**config.mk**
```make
export PLATFORM = asap7
export DESIGN_NAME = irq_controller
export DESIGN_NICKNAME = d
export VERILOG_FILES = /design/src/rtl/irq_controller.sv
export SDC_FILE = /design/constraint.sdc
export NUM_CORES = 1
export LEC_CHECK = 0
export ABC_CLOCK_PERIOD_IN_PS = 170
export BUFFER_PORTS_ARGS = -buffer_cell BUFx2_ASAP7_75t_R
export CAP_MARGIN = 20
export CORE_MARGIN = 1.5
export CORE_UTILIZATION = 42
export CORNER = BC
export CTS_BUF_LIST = BUFx16f_ASAP7_75t_R
export CTS_CLUSTER_SIZE = 10
export DETAILED_ROUTE_END_ITERATION = 10
export PLACE_DENSITY = 0.81
export SLEW_MARGIN = 15
export SYNTH_ARGS = -nofsm -noshare
export SYNTH_HDL_FRONTEND = slang
export SYNTH_SLANG_ARGS = --single-unit
export TNS_END_PERCENT = 30
```
**constraint.sdc**
```tcl
# times in ps, capacitances in fF
create_clock -name CLOCK_50 -period 170 [get_ports CLOCK_50]
set_input_delay 34 -clock CLOCK_50 [delete_from_list [all_inputs] [get_ports CLOCK_50]]
set_output_delay 34 -clock CLOCK_50 [all_outputs]
set_load 0.5 [all_outputs]
```
**src/rtl/irq_controller.sv**
```systemverilog
// Edge-triggered interrupt controller with a four-phase REQ/ACK handshake to the processor.
// Optional feature: define IRQ_ROUND_ROBIN_EN for rotating priority (fixed lowest-index priority otherwise).
module irq_controller #(
  parameter int          N     = 64,
  parameter int          NCH   = 4,
  parameter logic [63:0] VBASE = 64'h0
) (
  input  logic                   CLOCK_50,
  input  logic                   reset,
  input  logic [NCH-1:0]         irq_in,
  input  logic                   en_we,
  input  logic [NCH-1:0]         en_wdata,
  input  logic                   ExtIAck,
  output logic                   ExtIRQ,
  output logic [$clog2(NCH)-1:0] irq_id,
  output logic [N-1:0]           irq_cause,
  output logic [NCH-1:0]         pending,
  output logic [1:0]             state_dbg
);
  localparam int IDW = $clog2(NCH);
  localparam logic [N-1:0] VBASE_N = N'(VBASE);

  // Handshake: ExtIRQ rises in REQ and holds irq_id/irq_cause stable until ExtIAck=1;
  // the controller then drops ExtIRQ and waits for ExtIAck=0 before it may request again.
  typedef enum logic [1:0] {IDLE, REQ, ACK, RELEASE} state_t;

  state_t         state, state_nx;
  logic [NCH-1:0] irq_prev;
  logic [NCH-1:0] enable;
  logic [NCH-1:0] rise;
  logic [NCH-1:0] eligible;
  logic [NCH-1:0] clr_mask;
  logic [IDW-1:0] sel_id;
  logic           found;

  assign rise     = irq_in & ~irq_prev;
  assign eligible = pending & enable;
  assign clr_mask = (state == ACK) ? (NCH'(1) << irq_id) : '0;

`ifdef IRQ_ROUND_ROBIN_EN
  logic [IDW-1:0] last_id;
  logic [IDW:0]   cand;

  // Search starts one past the last served channel and wraps modulo NCH.
  always_comb begin
    sel_id = '0;
    found  = 1'b0;
    cand   = '0;
    for (int k = 0; k < NCH; k++) begin
      cand = {1'b0, last_id} + (IDW+1)'(k + 1);
      if (cand >= (IDW+1)'(NCH)) cand = cand - (IDW+1)'(NCH);
      if (!found && eligible[cand[IDW-1:0]]) begin
        found  = 1'b1;
        sel_id = cand[IDW-1:0];
      end
    end
  end

  always_ff @(posedge CLOCK_50) begin
    if (reset)                                      last_id <= IDW'(NCH - 1);
    else if (state == IDLE && eligible != '0)       last_id <= sel_id;
  end
`else
  always_comb begin
    sel_id = '0;
    found  = 1'b0;
    for (int i = 0; i < NCH; i++) begin
      if (!found && eligible[i]) begin
        found  = 1'b1;
        sel_id = IDW'(i);
      end
    end
  end
`endif

  always_ff @(posedge CLOCK_50) begin
    if (reset) state <= IDLE;
    else       state <= state_nx;
  end

  always_comb begin
    state_nx = state;
    case (state)
      IDLE:    if (found)    state_nx = REQ;
      REQ:     if (ExtIAck)  state_nx = ACK;
      ACK:                   state_nx = RELEASE;
      RELEASE: if (!ExtIAck) state_nx = IDLE;
      default:               state_nx = IDLE;
    endcase
  end

  // A fresh rise on the channel being cleared overrides the clear.
  always_ff @(posedge CLOCK_50) begin
    if (reset) begin
      irq_prev <= '0;
      pending  <= '0;
      enable   <= '1;
      irq_id   <= '0;
    end else begin
      irq_prev <= irq_in;
      pending  <= (pending & ~clr_mask) | rise;
      if (en_we) enable <= en_wdata;
      if (state == IDLE && found) irq_id <= sel_id;
    end
  end

  assign ExtIRQ    = (state == REQ);
  assign irq_cause = VBASE_N + N'(irq_id);
  assign state_dbg = state;
endmodule

```
# Word-level counts from Yosys, hierarchy flattened
# Index checks and enable logic that the tools add are counted.
[op_classes]
eq_ne = 6
shifts = 1
n_mux = 12
bitwise_logic = 6
n_reduce_logical = 9
[op_table]
columns = ["op", "n"]
rows = [
  ["4-bit AND", 3],
  ["2-bit two-way mux", 5],
  ["4-bit inverter", 2],
  ["2-bit one-hot mux with 4 select lines", 1],
  ["2-bit != test (second input constant)", 3],
  ["1-bit two-way mux", 5],
  ["2-bit == test (second input constant)", 2],
  ["1-bit logical AND", 4],
  ["4-bit two-way mux", 1],
  ["4-bit bitwise OR", 1],
  ["1-bit by 2-bit << shifter with 4-bit output (first input constant)", 1],
  ["1-bit zero test", 3],
  ["3-bit AND reduction", 1],
  ["2-bit by 1-bit == test with 1-bit output (second input constant)", 1],
  ["2-bit zero test", 1],
]
[word_totals]
register_bits = 16
input_bits = 12
out_inout_bits = 73
elab_cells = 39

# Logic depth before layout (Yosys ltp)
# Gate-level depths: netlist (run 1).
[logic_depth]
depth_word = 13
ltp_mapped = 4
mapped_depth_nobuf = 4

# Worst setup path after synthesis (run 1)
# Ideal clock, no wire load.
[synth_path]
path_type = "register to register"
startpoint = "register enable[2]"
endpoint = "register irq_id[0]"
setup_ps = 7.0
arrival_ps = 120.1
t_required_ps = 163.0
slack_ps = 42.9
stages_incl_launch_ff = 5
path_buffers = 0
period_less_slack_ps = 127.1
path_cell_list = "DFFHQNx1 -> OR2x2 -> AO32x1 -> OA211x2 -> OA21x2"
[synth_between]
elab_chain_cells = 7
elab_cells_between_ends = 9
classes_between = "mux: 4; bitwise: 1; reduce/logical: 4"
[synth_lines]
columns = ["item", "line_no", "source"]
rows = [
  ["start, declared", "29", "logic [NCH-1:0] enable;"],
  ["start signal, assigned", "102", "if (en_we) enable <= en_wdata;"],
  ["4-bit AND (*)", "37", "assign eligible = pending & enable;"],
  ["1-bit logical AND (*)", "68", "if (!found && eligible[i]) begin"],
  ["1-bit two-way mux", "68", ""],
  ["1-bit zero test", "68", ""],
  ["1-bit logical AND", "68", ""],
  ["1-bit two-way mux", "68", ""],
  ["1-bit logical AND", "103", "if (state == IDLE && found) irq_id <= sel_id;"],
  ["end signal, assigned", "103", ""],
  ["end, declared", "15", "output logic [$clog2(NCH)-1:0] irq_id,"],
]
# Every way passes the cells marked *; elsewhere a longest branch is shown, timed or not.
# A chain may end at the register's enable or synchronous reset.

# Worst setup path in the final report (run 1)
[layout_path]
startpoint = "register state[0] (netlist: state_dbg[0])"
endpoint = "output ExtIRQ"
[layout_between]
elab_chain_cells = 1
[layout_lines]
columns = ["item", "line_no", "source"]
rows = [
  ["start, declared", "27", "state_t state, state_nx;"],
  ["start signal, assigned", "78", "else state <= state_nx;"],
  ["2-bit by 1-bit == test with 1-bit output", "107", "assign ExtIRQ = (state == REQ);"],
  ["end, declared", "14", "output logic ExtIRQ,"],
]
# Every way passes these cells.

==> results of run 1 <==
-- sequential cells by signal (all words and copies together), names as in the netlist --
name and count:
irq_prev 4, enable 4, state_dbg 2, pending 4, irq_id 2
-- synth_stat cells --
cell | count | area (sq um)
BUFx2 | 64 | 4.67
DFFHQNx1 | 16 | 4.67
AND2x2 | 10 | 0.875
INVx1 | 10 | 0.437
AO21x1 | 8 | 0.700
NAND2x1 | 7 | 0.612
OR2x2 | 5 | 0.437
INVx2 | 4 | 0.233
AO22x1 | 2 | 0.262
AOI21x1 | 2 | 0.233
OA211x2 | 2 | 0.233
OA22x2 | 2 | 0.292
OAI21x1 | 2 | 0.233
OR4x1 | 2 | 0.204
AND3x1 | 1 | 0.0875
AO221x1 | 1 | 0.146
AO32x1 | 1 | 0.117
BUFx4f | 1 | 0.117
OA21x2 | 1 | 0.102
TIELOx1 | 1 | 0.0437
XNOR2x2 | 1 | 0.160
-- metrics by stage --
stage	instances	power [mW]	hold WS (ps)	util [%]
3_5_place_dp	203	0.259	40.8	46.7
3_3_place_gp	203	0.258	40.6	46.7
4_1_cts	207	0.482	19.7	49.7
2_1_floorplan	204	0.266	36.2	-
5_1_grt	207	0.496	19.6	49.7
6_report	207	0.481	19.7	49.7
-- area by class of cell --
type	instances	share of cell area (%)
Multi-Input combinational cell	47	28.3
Sequential cell	16	28.1
Tie cell	62	16.3
Timing Repair Buffer	22	9.67
Tap cell	42	7.38
Clock buffer	3	5.80
Inverter	14	4.04
Clock inverter	1	0.351
-- how the worst max path moves through the flow --
stage	slack, ps	from	end
6_report	17	state_dbg[0]$_SDFFE_PP0P_	ExtIRQ
5_1_grt	14	state_dbg[0]$_SDFFE_PP0P_	ExtIRQ
4_1_cts	17	state_dbg[0]$_SDFFE_PP0P_	ExtIRQ
3_5_place_dp	32	reset	irq_id[0]$_SDFFE_PP0P_
3_3_place_gp	34	reset	irq_id[0]$_SDFFE_PP0P_
2_1_floorplan	43	enable[2]$_SDFFE_PP1P_	irq_id[0]$_SDFFE_PP0P_
-- critical path: stages (launching register included) --
cell	delay, ps
DFFHQNx1	46
INVx2	14
AND2x2	18
BUFx2	13
-- layer usage --
layer	up-vias	part of all wire (%)	global-route usage (%)
M6	0	0	0
M1	366	-	-
M3	98	38	7.00
M4	51	14	4.21
M7	-	0	0
M5	0	15	3.80
M2	408	32	7.49
-- cell families after synthesis --
family,count (synthesis)
buf+inv,79
other cells,1
xor+xnor,1
flops,16
compound gates,21
simple gates,25
-- where the power goes --
part	total, mW	internal (mW)	switching, mW
registers	0.173	0.159	0.0141
clock network	0.224	0.163	0.0615
logic	0.0840	0.0447	0.0393
==> results.sh, run 1 <==
export IMPL_ff2ff_path_depth=4
export IMPL_start_util_pct=44.5
export IMPL_antenna_diode_count=0
export IMPL_critPathMaxFanout=6
export IMPL_final_cell_area_sq_um=16.6
export IMPL_powerDensity_nw_per_um2=29000
export IMPL_finalNetCount=178
export IMPL_hold_class="in2reg"
export IMPL_mostFrequentLayoutCell="TIELOx1"
export IMPL_antenna_left=0
export IMPL_route_m3_wl_microns=110
export IMPL_multi_input_area_sq_um=4.69
export IMPL_die_area_sq_um=80.0
export IMPL_vias=923
export IMPL_row_count=21
export IMPL_numPortBuffers=22
export IMPL_numCtsBuffers=3
export IMPL_layout_drive_gt1_share_pct=30.9
export IMPL_path_class="reg2out"
export IMPL_postCtsHoldBufs=0
export IMPL_final_cell_mix="TIELOx1, BUFx2, DFFHQNx1"
export IMPL_post_synth_num_cell_types=21
export IMPL_fin_tns_setup_ps=0
export IMPL_yosysWarningCount=1
export IMPL_r2r_start="enable[2]$_SDFFE_PP1P_"
export IMPL_whs_endpoint="irq_prev[2]$_SDFF_PP0_"
export IMPL_tritoncts="done"
export IMPL_routedLengthm2_microns=95
export IMPL_path_clk_slew_ps=7
export IMPL_worstSkewPairLatency_ps=28
export IMPL_pre_cts_ws_ps=31.5
export IMPL_synth_xor_area_share_pct=1.08
export IMPL_worstSetupStartpointType="flop"
export IMPL_ios=85
export IMPL_track_usage_pct=4.44
export IMPL_grt_pass1_vias=937
export IMPL_max_freq_ghz=6.55
export IMPL_relSlewSlack_pct=85.3
export IMPL_ys_ff_latch=16
export IMPL_clockBufferDepth=2
export IMPL_outcome="complete, no violations"
export IMPL_grt_pass1_wl_microns=436
export IMPL_routabilityCongestion=0.462
export IMPL_setup_ws_ps=17.3
export IMPL_dp_hpwl_microns=266
export IMPL_fin_crit_sh_pct=89.8
export IMPL_cp_required_ps=136
export IMPL_core_area_sq_um=33.4
export IMPL_placed_area_sq_um=15.6
export IMPL_synth_cells=143
export IMPL_critPathCaptureType="output port"
export IMPL_clock_skew_final_ps=1.28
export IMPL_clock_tree_root_cell="BUFx16f"
export IMPL_dr_pass1_iters=2
export IMPL_cts_setup_buffers=0
export IMPL_reg2reg_to="irq_id[0]$_SDFFE_PP0P_"
export IMPL_hold_depth=2
export IMPL_via_per_inst=4.46
export IMPL_drtIter0Drc=17
export IMPL_worst_pin_slew_ps=47.2
export IMPL_grt_overflow=0
export IMPL_wire_per_inst_microns=1.42
export IMPL_maxCapViolCount=0
export IMPL_netlist_area_sq_um=14.9
export IMPL_drt_total_wl_microns=293
export IMPL_area_growth_synth_to_final_pct=11.7
export IMPL_cts_htree_levels=1
export IMPL_p_leak_nw=8.23
export IMPL_cts_sinks=16
export IMPL_period_minus_slack_ps=153
export IMPL_synth_area_per_cell_sq_um=0.104
export IMPL_wl_m4_microns=41
export IMPL_regArea_sq_um=4.67
export IMPL_maxSlewViolCount=0
export IMPL_cts_resized=0
export IMPL_synth_yosys_seq_area_share_pct=31.4
export IMPL_dieWidth_microns=8.95
export IMPL_cp_arrival_ps=119
export IMPL_synth_simple_gate_area_share_pct=14.9
export IMPL_rsz0062_at_grt="false"
export IMPL_synth_compound_area_share_pct=15.6
export IMPL_die_h_microns=8.95
export IMPL_min_delay_start="irq_in[2]"
export IMPL_synth_adder_area_share_pct=0
export IMPL_route_detailed_drc=0
export IMPL_synth_comb_area_leader="buffers and inverters"
export IMPL_hold_viol=0
export IMPL_grt_max_degree=10
export IMPL_vdd_ir_drop_max_v=0.0128
export IMPL_reg2reg_slack_ps=41
export IMPL_fillers=204
export IMPL_setup_viol=0
Note: power is estimated with default switching activity, not from simulation.
==> run 2: changes to the inputs <==
--- a/config.mk
+++ b/config.mk
@@ -15,6 +15,7 @@
 export CTS_CLUSTER_SIZE = 10
 export DETAILED_ROUTE_END_ITERATION = 10
 export PLACE_DENSITY = 0.81
+export SETUP_SLACK_MARGIN = 50.0
 export SLEW_MARGIN = 15
 export SYNTH_ARGS = -nofsm -noshare
 export SYNTH_HDL_FRONTEND = slang
==> run 2 against run 1 <==
Maximum frequency up 7.8%; count of clock-buffer cells in the layout unchanged; via count up 2.3%; largest cell class is now flip-flops and latches; highest routed layer unchanged; sequential share of layout area down 0.85 points; critical path depth unchanged; core utilization up 1.9 points; register-to-register slack better by 2 ps.
==> results.sh, run 2 (synthesis results as in run 1) <==
export IMPL_crit_cells=3
export IMPL_worstPathCellList="INVx2 > AND2x2 > BUFx3"
export IMPL_cts_sinks=16
export IMPL_crit_end="ExtIRQ"
export IMPL_drtIter0Drc=14
export IMPL_clock_skew_final_ps=1.12
export IMPL_fillers=198
export IMPL_layout_drive_gt1_share_pct=35.1
export IMPL_ff2ff_path_depth=5
export IMPL_reg2reg_slack_ps=43
export IMPL_worstSetupStartpointType="flop"
export IMPL_via_per_inst=4.43
export IMPL_dr_pass1_iters=2
export IMPL_grt_pass1_vias=956
export IMPL_antenna_left=0
export IMPL_wire_per_inst_microns=1.36
export IMPL_relSlewSlack_pct=85.6
export IMPL_start_util_pct=44.5
export IMPL_grt_max_degree=10
export IMPL_crit_slowest_cell="DFFHQNx1"
export IMPL_hold_class="in2reg"
export IMPL_die_area_sq_um=80.0
export IMPL_ios=85
export IMPL_finalPower_mw=0.497
export IMPL_core_area_sq_um=33.4
export IMPL_dp_hpwl_microns=260
export IMPL_maxCapViolCount=0
export IMPL_dieWidth_microns=8.95
export IMPL_worstSetupStartpoint="state_dbg[0]$_SDFFE_PP0P_"
export IMPL_r2r_start="state_dbg[0]$_SDFFE_PP0P_"
export IMPL_hold_viol=0
export IMPL_crit_family="flip-flops"
export IMPL_antenna_diode_count=0
export IMPL_critPathMaxStageDelay_ps=39
export IMPL_clockBufferDepth=2
export IMPL_path_clk_slew_ps=7
export IMPL_path_class="reg2out"
export IMPL_p_leak_nw=8.97
export IMPL_largestRegisters="enable (4), irq_prev (4), pending (4)"
export IMPL_outcome="complete, no violations"
export IMPL_clock_tree_root_cell="BUFx16f"
export IMPL_rsz0062_at_grt="true"
export IMPL_critical_path_buf_inv_count=2
export IMPL_drt_total_wl_microns=289
export IMPL_maxSlewViolCount=0
export IMPL_final_cell_mix="TIELOx1, BUFx2, DFFHQNx1"
export IMPL_finalNetCount=184
export IMPL_cp_arrival_ps=108
export IMPL_critPathMaxFanout=5
export IMPL_vdd_ir_drop_max_v=0.0146
export IMPL_area_growth_synth_to_final_pct=15.9
export IMPL_cp_required_ps=136
export IMPL_track_usage_pct=4.36
export IMPL_powerDensity_nw_per_um2=28900
export IMPL_reg2reg_to="pending[3]$_SDFF_PP0_"
export IMPL_die_h_microns=8.95
export IMPL_worstSkewPairLatency_ps=28
export IMPL_critPathCaptureType="output port"
export IMPL_route_detailed_drc=0
export IMPL_vias=944
export IMPL_mostFrequentLayoutCell="TIELOx1"
export IMPL_fin_tns_setup_ps=0
export IMPL_worst_pin_slew_ps=46.2
export IMPL_row_count=21
export IMPL_tritoncts="done"
export IMPL_period_minus_slack_ps=142
export IMPL_fin_crit_sh_pct=83.3
export IMPL_cts_htree_levels=1
export IMPL_setup_viol=0
export IMPL_grt_overflow=0
export IMPL_max_freq_ghz=7.06
export IMPL_grt_pass1_wl_microns=431
export IMPL_numCtsBuffers=3
export IMPL_numPortBuffers=22
export IMPL_routabilityCongestion=0.461
run 2: cell count changes in the layout (fill, tap and decap cells not counted):
| cell | change |
|---|---|
| BUFx2 | -4 |
| BUFx3 | +10 |
| INVx2 | +1 |
| DFFHQNx1 | -2 |
| DFFHQNx2 | +2 |
| INVx1 | -1 |
run 2: how the worst min path moves through the flow:
stage	slack, ps	to	startpoint	depth (start not counted)
finish	20	irq_prev[2]$_SDFF_PP0_	irq_in[2]	2
detailed placement	41	pending[0]$_SDFF_PP0_	irq_prev[0]$_SDFF_PP0_	2
global route	19	irq_prev[2]$_SDFF_PP0_	irq_in[2]	2
floorplan	36	irq_prev[2]$_SDFF_PP0_	irq_in[2]	1
CTS	20	irq_prev[2]$_SDFF_PP0_	irq_in[2]	2
global placement	41	pending[1]$_SDFF_PP0_	irq_prev[1]$_SDFF_PP0_	2
run 2: cell type report:
cell class | instances | area [sq um] | share of cell area (%)
Tie cell | 62 | 2.71 | 15.7
Sequential cell | 16 | 4.69 | 27.3
Timing Repair Buffer | 28 | 2.19 | 12.7
Clock buffer | 3 | 0.962 | 5.59
Tap cell | 42 | 1.22 | 7.11
Inverter | 14 | 0.685 | 3.98
Multi-Input combinational cell | 47 | 4.69 | 27.3
Clock inverter | 1 | 0.0583 | 0.339
run 2: where the power goes:
| group | total (mW) | switching [mW] | internal, mW |
|---|---|---|---|
| clock | 0.224 | 0.0609 | 0.163 |
| sequential | 0.170 | 0.0103 | 0.159 |
| combinational | 0.104 | 0.0462 | 0.0580 |
| total | 0.497 | 0.117 | 0.380 |
run 2: worst reg2reg max path, stage delays in order (launching register included):
cell	delay [ps]
DFFHQNx1	41
INVx2	11
BUFx3	15
OR4x1	24
AO22x1	19
AND2x2	14
run 2: layer usage:
metal / vias up / part of all wire, % / global-route usage, % / wire, microns
M2: 414 / 33 / 7.64 / 96
M6: 0 / 0 / 0 / 0
M3: 100 / 35 / 6.33 / 101
M1: 378 / - / - / -
M4: 52 / 15 / 3.85 / 43
M5: 0 / 17 / 4.44 / 48
M7: - / 0 / 0 / 0
run 2: repair_timing:
action | in CTS | in global routing
hold buffers | 0 | 0
gates resized for setup | 2 | 4
endpoints found under the setup margin | 15 | 15
setup buffers | 4 | 2
pin swaps | 0 | 1
run 2: stage by stage:
step | setup WS (ps) | utilization [%] | instance area, sq um | hold slack (ps) | std cells
floorplan | 46.3 | - | 17.5 | 36.2 | 204
global placement | 32.7 | 46.7 | 15.6 | 40.8 | 203
detailed placement | 31.3 | 46.7 | 15.6 | 41.1 | 203
CTS | 25.6 | 50.9 | 17.0 | 19.8 | 211
global route | 24.8 | 51.6 | 17.2 | 19.2 | 213
finish | 28.4 | 51.6 | 17.2 | 19.7 | 213
==> run 3: changes to the inputs <==
--- a/config.mk
+++ b/config.mk
@@ -5,16 +5,16 @@
 export SDC_FILE = /design/constraint.sdc
 export NUM_CORES = 1
 export LEC_CHECK = 0
-export ABC_CLOCK_PERIOD_IN_PS = 170
+export ABC_CLOCK_PERIOD_IN_PS = 120
 export BUFFER_PORTS_ARGS = -buffer_cell BUFx2_ASAP7_75t_R
 export CAP_MARGIN = 20
 export CORE_MARGIN = 1.5
-export CORE_UTILIZATION = 42
+export CORE_UTILIZATION = 38
 export CORNER = BC
 export CTS_BUF_LIST = BUFx16f_ASAP7_75t_R
 export CTS_CLUSTER_SIZE = 10
 export DETAILED_ROUTE_END_ITERATION = 10
-export PLACE_DENSITY = 0.81
+export PLACE_DENSITY = 0.77
 export SETUP_SLACK_MARGIN = 50.0
 export SLEW_MARGIN = 15
 export SYNTH_ARGS = -nofsm -noshare
==> constraint.sdc (replaced) <==
# times in ps, capacitances in fF
create_clock -name CLOCK_50 -period 120 [get_ports CLOCK_50]
set_input_delay 24 -clock CLOCK_50 [delete_from_list [all_inputs] [get_ports CLOCK_50]]
set_output_delay 24 -clock CLOCK_50 [all_outputs]
set_load 0.5 [all_outputs]
==> run 3 against run 2 <==
The flow now finishes with violations (negative setup slack); critical path depth stayed put; clock skew up 0.19 ps; hold slack got worse by 9.8 ps.
==> results.sh, run 3 (synthesis results as in run 1) <==
export IMPL_clockBufferDepth=2
export IMPL_worstSetupStartpointType="flop"
export IMPL_worstPathCellList="INVx2 > AND2x2 > BUFx3"
export IMPL_grt_pass1_vias=1064
export IMPL_largestRegisters="enable (4), irq_prev (4), pending (4)"
export IMPL_numPortBuffers=22
export IMPL_worstSetupStartpoint="state_dbg[0]$_SDFFE_PP0P_"
export IMPL_route_detailed_drc=0
export IMPL_die_h_microns=9.25
export IMPL_drtIter0Drc=27
export IMPL_critPathCaptureType="output port"
export IMPL_maxCapViolCount=0
export IMPL_dr_pass1_iters=2
export IMPL_final_cell_mix="TIELOx1, BUFx3, DFFHQNx1"
export IMPL_setup_viol=12
export IMPL_critical_path_buf_inv_count=2
export IMPL_antenna_diode_count=0
export IMPL_outcome="finished with violations"
export IMPL_cts_htree_levels=1
export IMPL_ff2ff_path_depth=4
export IMPL_core_area_sq_um=36.9
export IMPL_relSlewSlack_pct=85.5
export IMPL_finalPower_mw=0.734
export IMPL_antenna_left=0
export IMPL_rsz0062_at_grt="true"
export IMPL_worstSkewPairLatency_ps=28
export IMPL_grt_max_degree=10
export IMPL_track_usage_pct=4.64
export IMPL_path_clk_slew_ps=7
export IMPL_mostFrequentLayoutCell="TIELOx1"
export IMPL_cts_sinks=16
export IMPL_finalNetCount=195
export IMPL_worst_pin_slew_ps=46.5
export IMPL_maxSlewViolCount=0
export IMPL_clock_skew_final_ps=1.32
export IMPL_dp_hpwl_microns=275
export IMPL_grt_pass1_wl_microns=510
export IMPL_die_area_sq_um=85.6
export IMPL_vias=1019
export IMPL_postCtsHoldBufs=0
export IMPL_crit_slowest_cell="DFFHQNx1"
export IMPL_setup_ws_ps=-9.51
export IMPL_drt_total_wl_microns=319
export IMPL_cp_required_ps=96
export IMPL_crit_cells=3
export IMPL_wire_per_inst_microns=1.41
export IMPL_routabilityCongestion=0.462
export IMPL_path_class="reg2out"
export IMPL_routedLengthm2_microns=107
export IMPL_crit_end="ExtIRQ"
export IMPL_area_growth_synth_to_final_pct=24.0
export IMPL_r2r_start="state_dbg[1]$_SDFFE_PP0P_"
export IMPL_numCtsBuffers=3
export IMPL_start_util_pct=40.3
export IMPL_powerDensity_nw_per_um2=39800
export IMPL_wl_m4_microns=39
export IMPL_tritoncts="done"
export IMPL_fin_crit_sh_pct=108
export IMPL_failed_checks="negative setup slack"
export IMPL_route_m3_wl_microns=127
export IMPL_via_per_inst=4.51
export IMPL_critPathMaxStageDelay_ps=41
export IMPL_reg2reg_slack_ps=-7
export IMPL_period_minus_slack_ps=130
export IMPL_reg2reg_to="pending[3]$_SDFF_PP0_"
export IMPL_ios=85
export IMPL_layout_drive_gt1_share_pct=39.6
export IMPL_crit_family="flip-flops"
export IMPL_p_leak_nw=10.1
export IMPL_pre_cts_ws_ps=-4.66
export IMPL_vdd_ir_drop_max_v=0.0112
export IMPL_critPathMaxFanout=3
export IMPL_hold_class="in2reg"
export IMPL_grt_overflow=0
export IMPL_hold_viol=0
export IMPL_dieWidth_microns=9.25
export IMPL_clock_tree_root_cell="BUFx16f"
export IMPL_row_count=22
export IMPL_cp_arrival_ps=106
export IMPL_max_freq_ghz=7.72
## run 3: layout make-up
class | count | area [sq um]
Multi-Input combinational cell | 47 | 4.75
Fill cell | 221 | 18.5
Clock buffer | 3 | 0.962
Timing Repair Buffer | 39 | 3.28
Inverter | 14 | 0.700
Sequential cell | 16 | 4.68
Tap cell | 44 | 1.28
Tie cell | 62 | 2.71
Clock inverter | 1 | 0.0583
## run 3: where the power goes
group          internal (mW)  total [mW]  leakage, nW  switching, mW
Clock                  0.230       0.318         1.01         0.0870
Sequential             0.225       0.239         2.49         0.0133
Combinational          0.103       0.178         6.64         0.0750
## run 3: how the worst min path moves through the flow
stage | slack, ps | to | cells past startpoint | from
after floorplan | 26 | irq_prev[2]$_SDFF_PP0_ | 1 | irq_in[2]
final | 10 | irq_prev[2]$_SDFF_PP0_ | 2 | irq_in[2]
after global routing | 10 | irq_prev[3]$_SDFF_PP0_ | 2 | irq_in[3]
after CTS | 9 | irq_prev[2]$_SDFF_PP0_ | 2 | irq_in[2]
after detailed placement | 39 | irq_prev[2]$_SDFF_PP0_ | 2 | irq_in[2]
after global placement | 39 | irq_prev[2]$_SDFF_PP0_ | 2 | irq_in[2]
## run 3: metrics by stage
step	utilization, %	TNS, ps	instances	hold WS [ps]	area (sq um)
6_report	50.0	-63.5	226	9.87	18.4
5_1_grt	50.0	-100	226	10.2	18.4
4_1_cts	49.5	-63.3	225	9.38	18.3
3_5_place_dp	44.8	-9.32	215	39.1	16.5
3_3_place_gp	44.8	-10.1	215	39.2	16.5
2_1_floorplan	-	-3.67	204	26.2	17.5
## run 3: timing repair
item | 4_1_cts | 5_1_grt
resized for setup | 10 | 2
cloned | 0 | 0
pin swaps | 4 | 9
setup endpoints to repair | 23 | 23
setup buffers | 6 | 1
## run 3: layer usage
metal | vias to the layer above | track usage (%) | part of all wire, %
M3 | 102 | 8.21 | 40
M5 | 0 | 3.98 | 14
M2 | 465 | 8.01 | 34
M1 | 400 | - | -
M7 | - | 0 | 0
M6 | 0 | 0 | 0
M4 | 52 | 3.00 | 12
